$ cat src/rtl/nmea_pkg.sv
// Shared constants, segment enumeration and field geometry for the GPGGA sentence generator.
package nmea_pkg;

  localparam int unsigned POS_W  = 264;
  localparam int unsigned BYTE_W = 8;
  localparam int unsigned IDX_W  = 4;

  localparam logic [BYTE_W-1:0] ASCII_DOLLAR = 8'h24;
  localparam logic [BYTE_W-1:0] ASCII_COMMA  = 8'h2C;
  localparam logic [BYTE_W-1:0] ASCII_STAR   = 8'h2A;
  localparam logic [BYTE_W-1:0] ASCII_CR     = 8'h0D;
  localparam logic [BYTE_W-1:0] ASCII_LF     = 8'h0A;
  localparam logic [63:0]       HDR_STR      = "$GPGGA,,";

  localparam int unsigned LAT_LEN  = 10;
  localparam int unsigned NS_LEN   = 1;
  localparam int unsigned LON_LEN  = 11;
  localparam int unsigned EW_LEN   = 1;
  localparam int unsigned ALT_LEN  = 9;
  localparam int unsigned UNIT_LEN = 1;

  localparam int unsigned UNIT_OFF = 0;
  localparam int unsigned ALT_OFF  = UNIT_OFF + 8 * UNIT_LEN;
  localparam int unsigned EW_OFF   = ALT_OFF + 8 * ALT_LEN;
  localparam int unsigned LON_OFF  = EW_OFF + 8 * EW_LEN;
  localparam int unsigned NS_OFF   = LON_OFF + 8 * LON_LEN;
  localparam int unsigned LAT_OFF  = NS_OFF + 8 * NS_LEN;

  // Sentence segments in transmit order.
  typedef enum logic [4:0] {
    SEG_HDR, SEG_LAT, SEG_C_LAT, SEG_NS, SEG_C_NS, SEG_LON, SEG_C_LON,
    SEG_EW, SEG_C_EW, SEG_FIX, SEG_C_FIX, SEG_SATS, SEG_C_SATS, SEG_ALT,
    SEG_C_ALT, SEG_UNIT, SEG_TAIL, SEG_STAR, SEG_HI, SEG_LO, SEG_CR, SEG_LF,
    SEG_END
  } seg_e;

  typedef enum logic [2:0] {
    ST_IDLE, ST_FETCH, ST_SEND, ST_HOLD, ST_WAIT, ST_FIN
  } state_e;

  typedef struct packed {
    logic             is_field;
    logic [8:0]       off;
    logic [IDX_W-1:0] len;
  } fld_t;

  function automatic fld_t fld_info(input seg_e seg);
    fld_t f;
    f = '{is_field: 1'b0, off: 9'd0, len: 4'd1};
    case (seg)
      SEG_LAT:  f = '{1'b1, 9'(LAT_OFF),  4'(LAT_LEN)};
      SEG_NS:   f = '{1'b1, 9'(NS_OFF),   4'(NS_LEN)};
      SEG_LON:  f = '{1'b1, 9'(LON_OFF),  4'(LON_LEN)};
      SEG_EW:   f = '{1'b1, 9'(EW_OFF),   4'(EW_LEN)};
      SEG_ALT:  f = '{1'b1, 9'(ALT_OFF),  4'(ALT_LEN)};
      SEG_UNIT: f = '{1'b1, 9'(UNIT_OFF), 4'(UNIT_LEN)};
      default:  f = '{is_field: 1'b0, off: 9'd0, len: 4'd1};
    endcase
    return f;
  endfunction

  function automatic logic [IDX_W-1:0] seg_len(input seg_e seg);
    case (seg)
      SEG_HDR:    return 4'd8;
      SEG_SATS:   return 4'd2;
      SEG_C_SATS: return 4'd2;
      SEG_TAIL:   return 4'd4;
      default:    return fld_info(seg).len;
    endcase
  endfunction

endpackage

$ cat src/rtl/nmea_hex_nibble.sv
// Combinational 4-bit value to uppercase ASCII hex digit.
module nmea_hex_nibble (
  input  logic [3:0] nibble,
  output logic [7:0] ascii_c
);

  always_comb begin
    if (nibble < 4'd10) ascii_c = 8'h30 + {4'h0, nibble};
    else                ascii_c = 8'h37 + {4'h0, nibble};
  end

endmodule

$ cat src/rtl/nmea_gpgga_tx.sv
// Streams a $GPGGA sentence built from a snapshotted position word into a UART transmitter.
// Optional checksum "*HL" trailer enabled by defining NMEA_CHECKSUM_EN.
module nmea_gpgga_tx
  import nmea_pkg::*;
#(
  parameter logic [7:0]  FIX_QUALITY = "1",
  parameter logic [15:0] NUM_SATS    = "00",
  parameter bit          EMIT_CRLF   = 1'b1
) (
  input  logic              clk,
  input  logic              rst_n,
  input  logic              start,
  input  logic [POS_W-1:0]  position,
  input  logic              tx_busy,
  output logic              tx_start,
  output logic [BYTE_W-1:0] tx_data,
  output logic              busy,
  output logic              done
);

  state_e             state, state_n;
  seg_e               seg, adv_seg;
  logic [IDX_W-1:0]   idx, adv_idx;
  logic [POS_W-1:0]   snap;
  logic [BYTE_W-1:0]  cur_byte;
  logic [BYTE_W-1:0]  hex_hi, hex_lo;
  logic [8:0]         bit_pos;
  fld_t               fld;
  logic               skip;
  logic               last_idx;

  function automatic seg_e next_seg(input seg_e s);
    case (s)
      SEG_TAIL: begin
`ifdef NMEA_CHECKSUM_EN
        return SEG_STAR;
`else
        return EMIT_CRLF ? SEG_CR : SEG_END;
`endif
      end
      SEG_LO:  return EMIT_CRLF ? SEG_CR : SEG_END;
      SEG_LF:  return SEG_END;
      SEG_END: return SEG_END;
      default: return seg_e'(s + 5'd1);
    endcase
  endfunction

  // Byte selection for the current segment/index; field bytes come from the snapshot, MSB byte first.
  always_comb begin
    fld      = fld_info(seg);
    bit_pos  = fld.off + 9'({fld.len - 4'd1 - idx, 3'b000});
    cur_byte = ASCII_COMMA;
    case (seg)
      SEG_HDR:  cur_byte = HDR_STR[{3'd7 - idx[2:0], 3'b000} +: 8];
      SEG_FIX:  cur_byte = FIX_QUALITY;
      SEG_SATS: cur_byte = idx[0] ? NUM_SATS[7:0] : NUM_SATS[15:8];
      SEG_STAR: cur_byte = ASCII_STAR;
      SEG_HI:   cur_byte = hex_hi;
      SEG_LO:   cur_byte = hex_lo;
      SEG_CR:   cur_byte = ASCII_CR;
      SEG_LF:   cur_byte = ASCII_LF;
      default:  cur_byte = ASCII_COMMA;
    endcase
    if (fld.is_field) cur_byte = snap[bit_pos +: 8];
    skip     = fld.is_field && (cur_byte == 8'h00);
    last_idx = (idx == seg_len(seg) - 4'd1);
    adv_seg  = last_idx ? next_seg(seg) : seg;
    adv_idx  = last_idx ? '0 : idx + 4'd1;
  end

  always_ff @(posedge clk or negedge rst_n) begin
    if (!rst_n) state <= ST_IDLE;
    else        state <= state_n;
  end

  always_comb begin
    state_n = state;
    case (state)
      ST_IDLE:  if (start) state_n = ST_FETCH;
      ST_FETCH: if (!skip && !tx_busy) state_n = ST_SEND;
      ST_SEND:  state_n = ST_HOLD;
      ST_HOLD:  state_n = ST_WAIT;
      ST_WAIT:  if (!tx_busy) state_n = (seg == SEG_END) ? ST_FIN : ST_FETCH;
      ST_FIN:   state_n = ST_IDLE;
      default:  state_n = ST_IDLE;
    endcase
  end

  // Registered outputs decoded from the next state, plus segment walk and snapshot.
  always_ff @(posedge clk or negedge rst_n) begin
    if (!rst_n) begin
      tx_start <= 1'b0;
      tx_data  <= '0;
      busy     <= 1'b0;
      done     <= 1'b0;
      seg      <= SEG_HDR;
      idx      <= '0;
      snap     <= '0;
    end else begin
      tx_start <= (state_n == ST_SEND);
      busy     <= (state_n inside {ST_FETCH, ST_SEND, ST_HOLD, ST_WAIT});
      done     <= (state_n == ST_FIN);
      if (state == ST_IDLE && start) begin
        snap <= position;
        seg  <= SEG_HDR;
        idx  <= '0;
      end else if (state == ST_SEND || (state == ST_FETCH && skip)) begin
        seg  <= adv_seg;
        idx  <= adv_idx;
      end
      if (state == ST_FETCH && state_n == ST_SEND) tx_data <= cur_byte;
    end
  end

`ifdef NMEA_CHECKSUM_EN
  logic [BYTE_W-1:0] chk;
  logic              chk_en;
  logic              in_sum;

  // Everything after '$' up to and including the trailing commas is summed.
  assign in_sum = (seg <= SEG_TAIL) && !(seg == SEG_HDR && idx == '0);

  always_ff @(posedge clk or negedge rst_n) begin
    if (!rst_n) begin
      chk    <= '0;
      chk_en <= 1'b0;
    end else begin
      if (state == ST_FETCH && state_n == ST_SEND) chk_en <= in_sum;
      if (state == ST_IDLE && start)               chk    <= '0;
      else if (state == ST_SEND && chk_en)         chk    <= chk ^ tx_data;
    end
  end

  nmea_hex_nibble u_hex_hi (.nibble(chk[7:4]), .ascii_c(hex_hi));
  nmea_hex_nibble u_hex_lo (.nibble(chk[3:0]), .ascii_c(hex_lo));
`else
  assign hex_hi = ASCII_STAR;
  assign hex_lo = ASCII_STAR;
`endif

endmodule

$ cat config.mk
export PLATFORM = asap7
export DESIGN_NAME = nmea_gpgga_tx
export DESIGN_NICKNAME = d
export VERILOG_FILES = /design/src/rtl/nmea_pkg.sv /design/src/rtl/nmea_hex_nibble.sv /design/src/rtl/nmea_gpgga_tx.sv
export SDC_FILE = /design/constraint.sdc
export NUM_CORES = 1
export LEC_CHECK = 0
export BUFFER_PORTS_ARGS = -buffer_cell BUFx3_ASAP7_75t_R
export CORE_MARGIN = 0.5
export CORE_UTILIZATION = 40
export CORNER = BC
export DETAILED_ROUTE_END_ITERATION = 12
export SKIP_CTS_REPAIR_TIMING = 1
export SYNTH_ARGS = -nofsm -noshare
export SYNTH_HDL_FRONTEND = slang
export SYNTH_SLANG_ARGS = --single-unit
$ cat constraint.sdc
# times in ps, capacitances in fF
create_clock -name clk -period 520 [get_ports clk]
set_input_delay 52 -clock clk [delete_from_list [all_inputs] [get_ports clk]]
set_output_delay 52 -clock clk [all_outputs]
set_load 2 [all_outputs]
[After elaboration in Yosys (flattened, before gate mapping)]
Index checks and enable logic that the tools add are counted.
Operators by class
  reduce and logical (&&, ||, !) cells: 19
  mux-type cells: 16
  shift-type cells: 2
  $add $sub $neg: 7
  eq/ne operators: 26
Operators by type and width (number)
  264-bit by 10-bit variable part select with 8-bit output: 1
  14-bit case mux with 6 select lines: 1
  64-bit by 7-bit variable part select with 8-bit output, first input constant: 1
  8-bit case mux with 6 select lines: 1
  5-bit equality test, second input constant: 7
  5-bit by 4-bit equality test with 1-bit output, second input constant: 5
  5-bit 2-to-1 mux: 3
  3-bit case mux with 5 select lines: 1
  3-bit by 2-bit equality test with 1-bit output, second input constant: 4
  3-bit 2-to-1 mux: 4
  4-bit 2-to-1 mux: 3
  4-bit case mux with 3 select lines: 1
  5-bit by 3-bit equality test with 1-bit output, second input constant: 2
  5-bit case mux with 2 select lines: 1
  9-bit by 7-bit adder with 9-bit output: 1
  3-bit equality test, second input constant: 3
  8-bit zero test: 1
  8-bit 2-to-1 mux: 1
  4-bit by 1-bit subtractor with 4-bit output, second input constant: 2
  3-bit by 1-bit equality test with 1-bit output, second input constant: 2
  2-bit OR reduction: 3
  5-bit by 1-bit adder with 5-bit output, second input constant: 1
  5-bit by 1-bit equality test with 1-bit output, second input constant: 1
  5-bit by 2-bit equality test with 1-bit output, second input constant: 1
  13 further kinds: 19
Storage, ports and cells
  bits of input ports: 268
  output and inout bits: 11
  register bits after elaboration: 287

[Logic depth before layout (Yosys ltp)]
Gate-level depths: netlist of the first run.
  depth after elaboration: 15
  gate-level depth with buffers: 21

[Worst setup path before layout of the first run]
Ideal clock, no wire load.
  path type: reg-to-reg
  from: register seg[0]
  to: register tx_data[7]
  cell stages (with the launch flop): 20
  data required time: 505.3 ps
  setup slack: -0.1 ps
  buffers on the path: 4
  arrival time: 505.5 ps
  library setup time: 14.7 ps
  path through: DFFASRHQNx1 -> INVx2 -> AND3x1 -> BUFx2 -> AND2x2 -> FAx1 -> INVx1 -> FAx1 -> BUFx2 -> BUFx2 -> OA211x2 -> OA21x2 -> OR4x1 -> NAND3x1 -> AO21x1 -> AND5x2 -> AO21x2 -> BUFx4f -> AO21x1 -> OA21x2
Between the ends
  word-level cells in the longest chain between the ends: 15
  elaborated cells on any way between the ends: 33
Ends and longest elaborated chain
  start: declaration: RTL line nmea_gpgga_tx.sv:22  | seg_e seg, adv_seg;
  start signal: assignment: RTL line nmea_gpgga_tx.sv:108  | seg <= adv_seg;
  5-bit by 4-bit equality test with 1-bit output, or another cell as far along: RTL line nmea_pkg.sv:50  | case (seg)
  14-bit case mux with 6 select lines
  4-bit by 1-bit subtractor with 4-bit output: RTL line nmea_gpgga_tx.sv:51  | bit_pos = fld.off + 9'({fld.len - 4'd1 - idx, 3'b000});
  4-bit subtractor: RTL line nmea_gpgga_tx.sv:51
  9-bit by 7-bit adder with 9-bit output: RTL line nmea_gpgga_tx.sv:51
  264-bit by 10-bit variable part select with 8-bit output: RTL line nmea_gpgga_tx.sv:64  | if (fld.is_field) cur_byte = snap[bit_pos +: 8];
  8-bit 2-to-1 mux: RTL line nmea_gpgga_tx.sv:64
  8-bit zero test: RTL line nmea_gpgga_tx.sv:65  | skip = fld.is_field && (cur_byte == 8'h00);
  1-bit logical AND: RTL line nmea_gpgga_tx.sv:65
  1-bit zero test: RTL line nmea_gpgga_tx.sv:80  | ST_FETCH: if (!skip && !tx_busy) state_n = ST_SEND;
  1-bit logical AND: RTL line nmea_gpgga_tx.sv:80
  3-bit 2-to-1 mux: RTL line nmea_gpgga_tx.sv:80
  3-bit case mux with 5 select lines: RTL line nmea_gpgga_tx.sv:78  | case (state)
  3-bit by 2-bit equality test with 1-bit output: RTL line nmea_gpgga_tx.sv:111  | if (state == ST_FETCH && state_n == ST_SEND) tx_data <= cur_byte;
  1-bit logical AND: RTL line nmea_gpgga_tx.sv:111
  end signal: assignment: RTL line nmea_gpgga_tx.sv:111
  end: declaration: RTL line nmea_gpgga_tx.sv:16  | output logic [BYTE_W-1:0] tx_data,
Several ways; a longest one is shown, not always the timed one.
A chain may end at the register's enable or synchronous reset.

[Worst setup path after layout of the first run]
  from: register seg[3]
  to: register seg[4]
Between the ends
  word-level cells in the longest chain between the ends: 13
  elaborated cells on any way between the ends: 43
Ends and longest elaborated chain
  5-bit by 4-bit equality test with 1-bit output, or another cell as far along: RTL line nmea_pkg.sv:50
  14-bit case mux with 6 select lines: RTL line nmea_pkg.sv:50
  4-bit by 1-bit subtractor with 4-bit output: RTL line nmea_gpgga_tx.sv:51
  4-bit subtractor: RTL line nmea_gpgga_tx.sv:51
  9-bit by 7-bit adder with 9-bit output: RTL line nmea_gpgga_tx.sv:51
  264-bit by 10-bit variable part select with 8-bit output: RTL line nmea_gpgga_tx.sv:64
  8-bit 2-to-1 mux: RTL line nmea_gpgga_tx.sv:64
  8-bit zero test: RTL line nmea_gpgga_tx.sv:65
  1-bit logical AND: RTL line nmea_gpgga_tx.sv:65
  1-bit logical AND: RTL line nmea_gpgga_tx.sv:107  | end else if (state == ST_SEND || (state == ST_FETCH && skip)) begin
  1-bit logical OR: RTL line nmea_gpgga_tx.sv:107
  2-bit nonzero test (no source line)
  2-bit AND reduction (no source line)
Several ways; a longest one is shown, not always the timed one. The select of a mux whose other input is x is not followed.

==> qor.yml, run 1 <==
yosys:
  synth.avg_cell_area_um2: 0.1455
  synth.ff_latch_count: 287
  synth_cell_types: 43
  post_synth_xor_area_fraction_pct: 1.256
  synthAdderAreaFrac_pct: 0.4058
  synth_compound_gate_area_share_pct: 23.53
  synth_top_flop_cell: "DFFASRHQNx1"
  post_synth_and_or_nand_nor_area_fraction_pct: 22.16
  synthesis.instances: 1580
  synth_comb_area_leader: "compound AO/OA/AOI/OAI gates"
  synth_async_reset_ratio_pct: 100.0
  synthesis.area_um2: 229.9
  part_of_the_yosys_area_used_for_sequential_elements_pct: 47.32
  yosys_warnings: 1
drt:
  m3_wirelength_um: 2969
  drt-vias-per-instance: 7.080
  wl_per_cell_um: 2.406
  num_vias: 17960
  detail_route.wirelength.m2_um: 2434
  routed-wl-m4_um: 538
  drt_iter0_markers: 603
  wirelength_um: 6105
  drt.antenna.violating_nets: 0
  drcViolationCount: 0
  dr.pass1.iters: 4
cells_and_area:
  area_growth_syn_to_layout_pct: 27.92
  layout-drive-gt1-share_pct: 36.72
  most_common_cell_after_layout_fill_and_taps_aside: "AO21x1"
  final_design_area_no_fill_um2: 294.1
  diodes: 0
  final_cell_mix: "AO21x1 (358), BUFx3 (311), DFFASRHQNx1 (287), TIEHIx1 (287), NOR2x1 (267)"
  final_net_count: 2622
clock_tree:
  clock_buffer_depth: 3
  clock_sinks: 287
  tritoncts: "done"
  clk_root_buffer_cell: "BUFx8"
  clk-insertion-delay-late_ps: 69
  cts-htree-levels: 1
  cts.reportedPaths.clkPinSlew_ps: 15
  cts_made_buffers: 17
power:
  leakagePower_nw: 148.3
  comb_power_share_pct: 60.2
  pwr-share-seq_pct: 29.3
  clock_power_share_pct: 10.6
  p_sw_mw: 2.389
  power_per_cell_area_mw_per_mm2: 20120
  worst_ir_drop_vdd_uv: 10300
  power_switching_share_pct: 40.38
  power_report.internal_total_mw: 3.527
floorplan:
  coreArea_um2: 568.4
  die_height_um: 24.98
  start_util_pct: 40.45
  floorplan.die.width_um: 24.98
  die_area_um2: 623.8
  rows: 88
  ioPinCount: 279
placement:
  post_detailed_placement_cell_area_um2: 268.1
  detailed_place_hpwl_um: 4378
  placement.io_buffers: 278
  globalplace.congestion: 0.5954
sta:
  whs_ps: 1.393
  timing.max_slew.rel_slack_pct: 29.27
  final_hold_violation_count: 0
  finalCriticalPeriod_ps: 510.9
  finalMaxSlewViolations: 0
  setup-violations-final: 0
  final.setup.tns_ps: 0
  finalCritPeriodShare_pct: 98.26
  max_clock_freq_ghz: 1.957
  clock_skew_ps: 7.303
  max_slew.worst_pin.slew_ps: 226.3
grt:
  track_usage_pct: 11.28
  grt_max_degree: 100
  globalRoute.totalOverflow: 0
  grt_pass1_vias: 15160
  wire_length_of_the_first_global_routing_pass_um: 8768
worst_hold_path:
  worstHoldPathType: "input port to async pin"
critical_path:
  worstSetupEndpointType: "flip-flop"
  criticalPathCategory: "flip-flop to flip-flop"
  worstSetupStartpointType: "flip-flop"
  path_max_fanout: 57
  cp_data_arrival_time_ps: 565
  data_required_time_of_the_critical_path_ps: 574
run_status:
  run_status: "finished clean"
job:
  max-cap-violations: 0
sequential cells by signal (all words and copies together), names as in the netlist:
signal / flops
seg: 5
tx_data: 8
busy: 1
idx: 4
state: 3
done: 1
tx_start: 1
snap: 264
area by class of cell:
| type | instances | area (um2) |
|---|---|---|
| clock buffer | 22 | 5.803 |
| clock inverter | 6 | 0.7436 |
| fill | 2845 | 274.3 |
| inverter | 46 | 2.100 |
| multi-input combinational | 1119 | 109.0 |
| sequential | 287 | 108.8 |
| tap | 176 | 5.132 |
| tie | 287 | 12.55 |
| timing repair buffer | 594 | 49.95 |
kinds of logic (layout without fill, tap and decap cells):
| logic type | Yosys count | after routing |
|---|---|---|
| simple gates | 572 | 572 |
| fa+ha+maj | 6 | 6 |
| other cells | 1 | 287 |
| flops | 287 | 287 |
| buf+inv | 174 | 668 |
| compound gates | 522 | 523 |
| xor+xnor | 18 | 18 |
Yosys cell counts, types with 2 or more instances:
master	count	share of area (%)
AO21x1	357	14
DFFASRHQNx1	287	47
NOR2x1	267	10
BUFx2	105	3.3
AND2x2	97	3.7
AND3x1	93	3.5
OR3x1	48	1.8
INVx1	42	0.80
OA211x2	41	2.1
OR2x2	28	1.1
AOI21x1	27	1.4
NAND2x1	22	0.84
OA21x2	22	0.98
AOI211x1	19	1.4
OA31x2	18	1.7
XNOR2x2	17	1.2
BUFx3	14	0.53
AO221x1	10	0.63
AO32x1	8	0.41
BUFx6f	7	0.44
OR4x1	7	0.31
AO22x1	6	0.34
INVx2	4	0.10
MAJx2	4	0.23
OAI21x1	4	0.20
OAI22x1	3	0.19
AND4x1	2	0.089
AO211x2	2	0.20
AOI221x1	2	0.18
BUFx4f	2	0.10
FAx1	2	0.18
NAND3x1	2	0.14
per-stage QoR:
| step | instances | utilization [%] | setup WS [ps] | power [mW] |
|---|---|---|---|---|
| detailed placement | 2244 | 47.17 | -6.908 | 5.214 |
| floorplan | 1866 | - | 0.4065 | 4.662 |
| CTS | 2272 | 48.32 | -8.923 | 5.840 |
| finish | 2537 | 51.75 | 9.073 | 5.917 |
| global placement | 2244 | 47.17 | -0.06678 | 5.200 |
| global route | 2537 | 51.75 | -1.135 | 6.102 |
power by group through the flow:
stage	logic, mW	clock network (mW)	registers [mW]
3_5_place_dp	3.47	0	1.75
2_1_floorplan	2.97	0	1.70
4_1_cts	3.48	0.631	1.73
5_1_grt	3.70	0.653	1.75
6_report	3.56	0.626	1.73
3_3_place_gp	3.45	0	1.75
critical path, cell delays in order, from the launching register on:
cell and delay, ps:
DFFASRHQNx1 46, BUFx6f 20, AND3x1 22, AND2x2 18, FAx1 33, INVx1 16, FAx1 42, BUFx3 19
BUFx6f 20, OA211x2 48, OA21x2 18, OR4x1 29, NAND3x1 17, AO21x1 20, AND5x2 37, AND3x4 26
OA211x2 22, AO211x2 16
metal layers:
metal  track usage, %  vias up  share of wire [%]
M3              22.20     1086                 49
M2              29.09    10020                 40
M7                  0        -                  0
M6                  0        0                  0
M1                  -     6657                  -
M5              1.821        0                2.7
M4              2.178      196                8.8
final timing paths:
kind	slack, ps	to	start	cells past startpoint
setup / recovery	9	seg[4]	seg[3]	17
hold / removal	1	snap[186]	rst_n	2
setup reg to reg	9	seg[4]	seg[3]	17
hold reg to reg	41	tx_data[6]	tx_data[6]	1
max in group asynchronous	380	snap[85]	rst_n	3
min in group clk	6	snap[252]	position[252]	3
Note: power is estimated with default switching activity, not from simulation.
==> inputs of run 2 (changes only) <==
--- a/config.mk
+++ b/config.mk
@@ -10,7 +10,9 @@
 export CORE_UTILIZATION = 40
 export CORNER = BC
 export DETAILED_ROUTE_END_ITERATION = 12
+export RECOVER_POWER = 25
 export SKIP_CTS_REPAIR_TIMING = 1
+export SLEW_MARGIN = 5
 export SYNTH_ARGS = -nofsm -noshare
 export SYNTH_HDL_FRONTEND = slang
 export SYNTH_SLANG_ARGS = --single-unit
==> run 2 against run 1 <==
  * The run now ends with capacitance limit, slew limit unresolved
  * Clock power about the same
  * Sequential cell count unchanged
  * Combinational power about the same
  * First-iteration DRC count up 0.17%
  * Critical path depth did not move
  * Clock-buffer cell count is the same
  * Total power hardly changed
  * Final area is essentially flat
  * Non-clock buffer count is the same
  * Via count increased by 0.78%
  * Wire length is 0.28% higher
  * Setup slack got worse by 1.4 ps
  * Largest cell class unchanged
==> qor.yml, run 2 (synthesis results as in run 1) <==
run_status:
  run_status: "complete, but fails checks"
  violations: "capacitance limit, slew limit"
cells_and_area:
  layout-drive-gt1-share_pct: 36.72  # unchanged
  final_design_area_no_fill_um2: 294.0  # about the same
  diodes: 0  # unchanged
  most_common_cell_after_layout_fill_and_taps_aside: "AO21x1"
  final_cell_mix: "AO21x1 (358), BUFx3 (310), DFFASRHQNx1 (287), TIEHIx1 (287), NOR2x1 (267)"
  final_net_count: 2622  # unchanged
  largestRegisters: "snap (264), tx_data (8), seg (5)"
  largest_register_ffs: 264  # unchanged
  max_flop_register: "snap"
  finalNonFillerCells: 2537  # unchanged
  area_growth_syn_to_layout_pct: 27.85  # about the same
worst_hold_path:
  worstHoldPathType: "input port to flip-flop"
drt:
  drcViolationCount: 0  # unchanged
  wirelength_um: 6122  # +0.28%
  drt_iter0_markers: 604  # +0.17%
  wl_per_cell_um: 2.413  # +0.28%
  drt-vias-per-instance: 7.135  # +0.78%
  drt.antenna.violating_nets: 0  # unchanged
  num_vias: 18100  # +0.78%
  dr.pass1.iters: 4  # unchanged
critical_path:
  path_buf_inv: 4  # unchanged
  cp_cell_sequence: "BUFx6f, AND3x1, AND2x2, FAx1, INVx1, FAx1, BUFx3, BUFx6f, OA211x2, OA21x2, OR4x1, NAND3x1, AO21x1, AND5x2, AND3x4, OA211x2, AO211x2"
  crit_path_leading_delay_family: "simple AND/OR/NAND/NOR gates"
  worstSetupStartpointType: "flip-flop"
  data_required_time_of_the_critical_path_ps: 574  # about the same
  worstSetupEndpointType: "flip-flop"
  slowest_stage_cell_crit_path: "OA211x2"
  cp_slowest_stage_delay_ps: 49  # about the same
  criticalPathCategory: "flip-flop to flip-flop"
  path_max_fanout: 57  # unchanged
  cp_data_arrival_time_ps: 566  # about the same
clock_tree:
  cts.reportedPaths.clkPinSlew_ps: 15  # about the same
  cts_made_buffers: 17  # unchanged
  clock_buffer_depth: 3  # unchanged
  tritoncts: "done"
  clk-insertion-delay-late_ps: 68  # about the same
  clk_root_buffer_cell: "BUFx8"
  clock_sinks: 287  # unchanged
  cts-htree-levels: 1  # unchanged
floorplan:
  floorplan.die.width_um: 24.98  # unchanged
  coreArea_um2: 568.4  # unchanged
  die_height_um: 24.98  # unchanged
  rows: 88  # unchanged
  die_area_um2: 623.8  # unchanged
  ioPinCount: 279  # unchanged
  start_util_pct: 40.45  # unchanged
sta:
  max_clock_freq_ghz: 1.952  # -0.28%
  finalCritPeriodShare_pct: 98.53  # +0.27 points
  finalMaxSlewViolations: 99  # +99
  setup-violations-final: 0  # unchanged
  clock_skew_ps: 7.802  # +0.4992 ps
  max_slew.worst_pin.slew_ps: 359.4  # +133.0 ps
  final_hold_violation_count: 0  # unchanged
  finalCriticalPeriod_ps: 512.3  # +1.410 ps
  timing.max_slew.rel_slack_pct: -12.30  # -42 points
power:
  leakagePower_nw: 148.1  # -0.13%
  power_per_cell_area_mw_per_mm2: 20140  # +0.13%
  worst_ir_drop_vdd_uv: 10310  # about the same
grt:
  wire_length_of_the_first_global_routing_pass_um: 8768  # unchanged
  globalRoute.totalOverflow: 0  # unchanged
  grt_max_degree: 100  # unchanged
  grt_pass1_vias: 15160  # unchanged
  track_usage_pct: 11.28  # unchanged
placement:
  post_detailed_placement_cell_area_um2: 268.1  # unchanged
  placement.io_buffers: 278  # unchanged
  globalplace.congestion: 0.5954  # unchanged
  numPlacedInstances: 2244  # unchanged
  detailed_place_hpwl_um: 4378  # unchanged
job:
  max-cap-violations: 1  # +1
==> run 2: metrics by stage <==
step           power [mW]  hold slack (ps)  setup TNS [ps]  util (%)  setup WS (ps)
2_1_floorplan       4.662            35.10               0         -         0.4065
3_3_place_gp        5.200            40.97        -0.06678     47.17       -0.06678
3_5_place_dp        5.214            40.85          -13.62     47.17         -6.908
4_1_cts             5.840           -10.98          -35.74     48.32         -8.923
5_1_grt             6.103            2.145          -1.632     51.72         -1.135
6_report            5.921            5.542               0     51.72          7.663
==> run 2: worst register-to-register path, delay by kind of cell, from the launching register on <==
family	cells	stage delay, ps
AOI/OAI and AO/OA	5	153
adders and majority gates	2	76
buffers and inverters	4	75
DFF	1	46
and+or+nand+nor	6	150
==> run 2: metal layers <==
layer  vias up  global-route usage [%]  wire length [um]
M4         197                   2.178               549
M6           0                       0                 0
M1        6657                       -                 -
M3        1159                   22.20              2977
M5           0                   1.821               160
M7           -                       0                 0
M2       10090                   29.09              2435
==> run 2: area by class of cell <==
type / count / area, um2
Fill cell: 2848 / 274.4
Multi-Input combinational cell: 1119 / 109.0
Sequential cell: 287 / 108.8
Timing Repair Buffer: 594 / 49.79
Tie cell: 287 / 12.55
Clock buffer: 22 / 5.803
Tap cell: 176 / 5.132
Inverter: 46 / 2.100
Clock inverter: 6 / 0.7436
==> run 2: report_power, final <==
group	switching (mW)	internal, mW
combinational	1.77	1.79
clock	0.307	0.319
sequential	0.314	1.42
total	2.39	3.53
==> run 2: path summary, 6_finish.rpt <==
path	startpoint	endpoint	slack, ps	cells past startpoint
worst min-delay path	position[252]	snap[252]	6	3
worst max register to register	seg[3]	seg[4]	8	17
max in group asynchronous	rst_n	snap[80]	225	3
worst max-delay path	seg[3]	seg[4]	8	17
min in group asynchronous	rst_n	snap[252]	58	2
worst min register to register	tx_data[6]	tx_data[6]	41	1
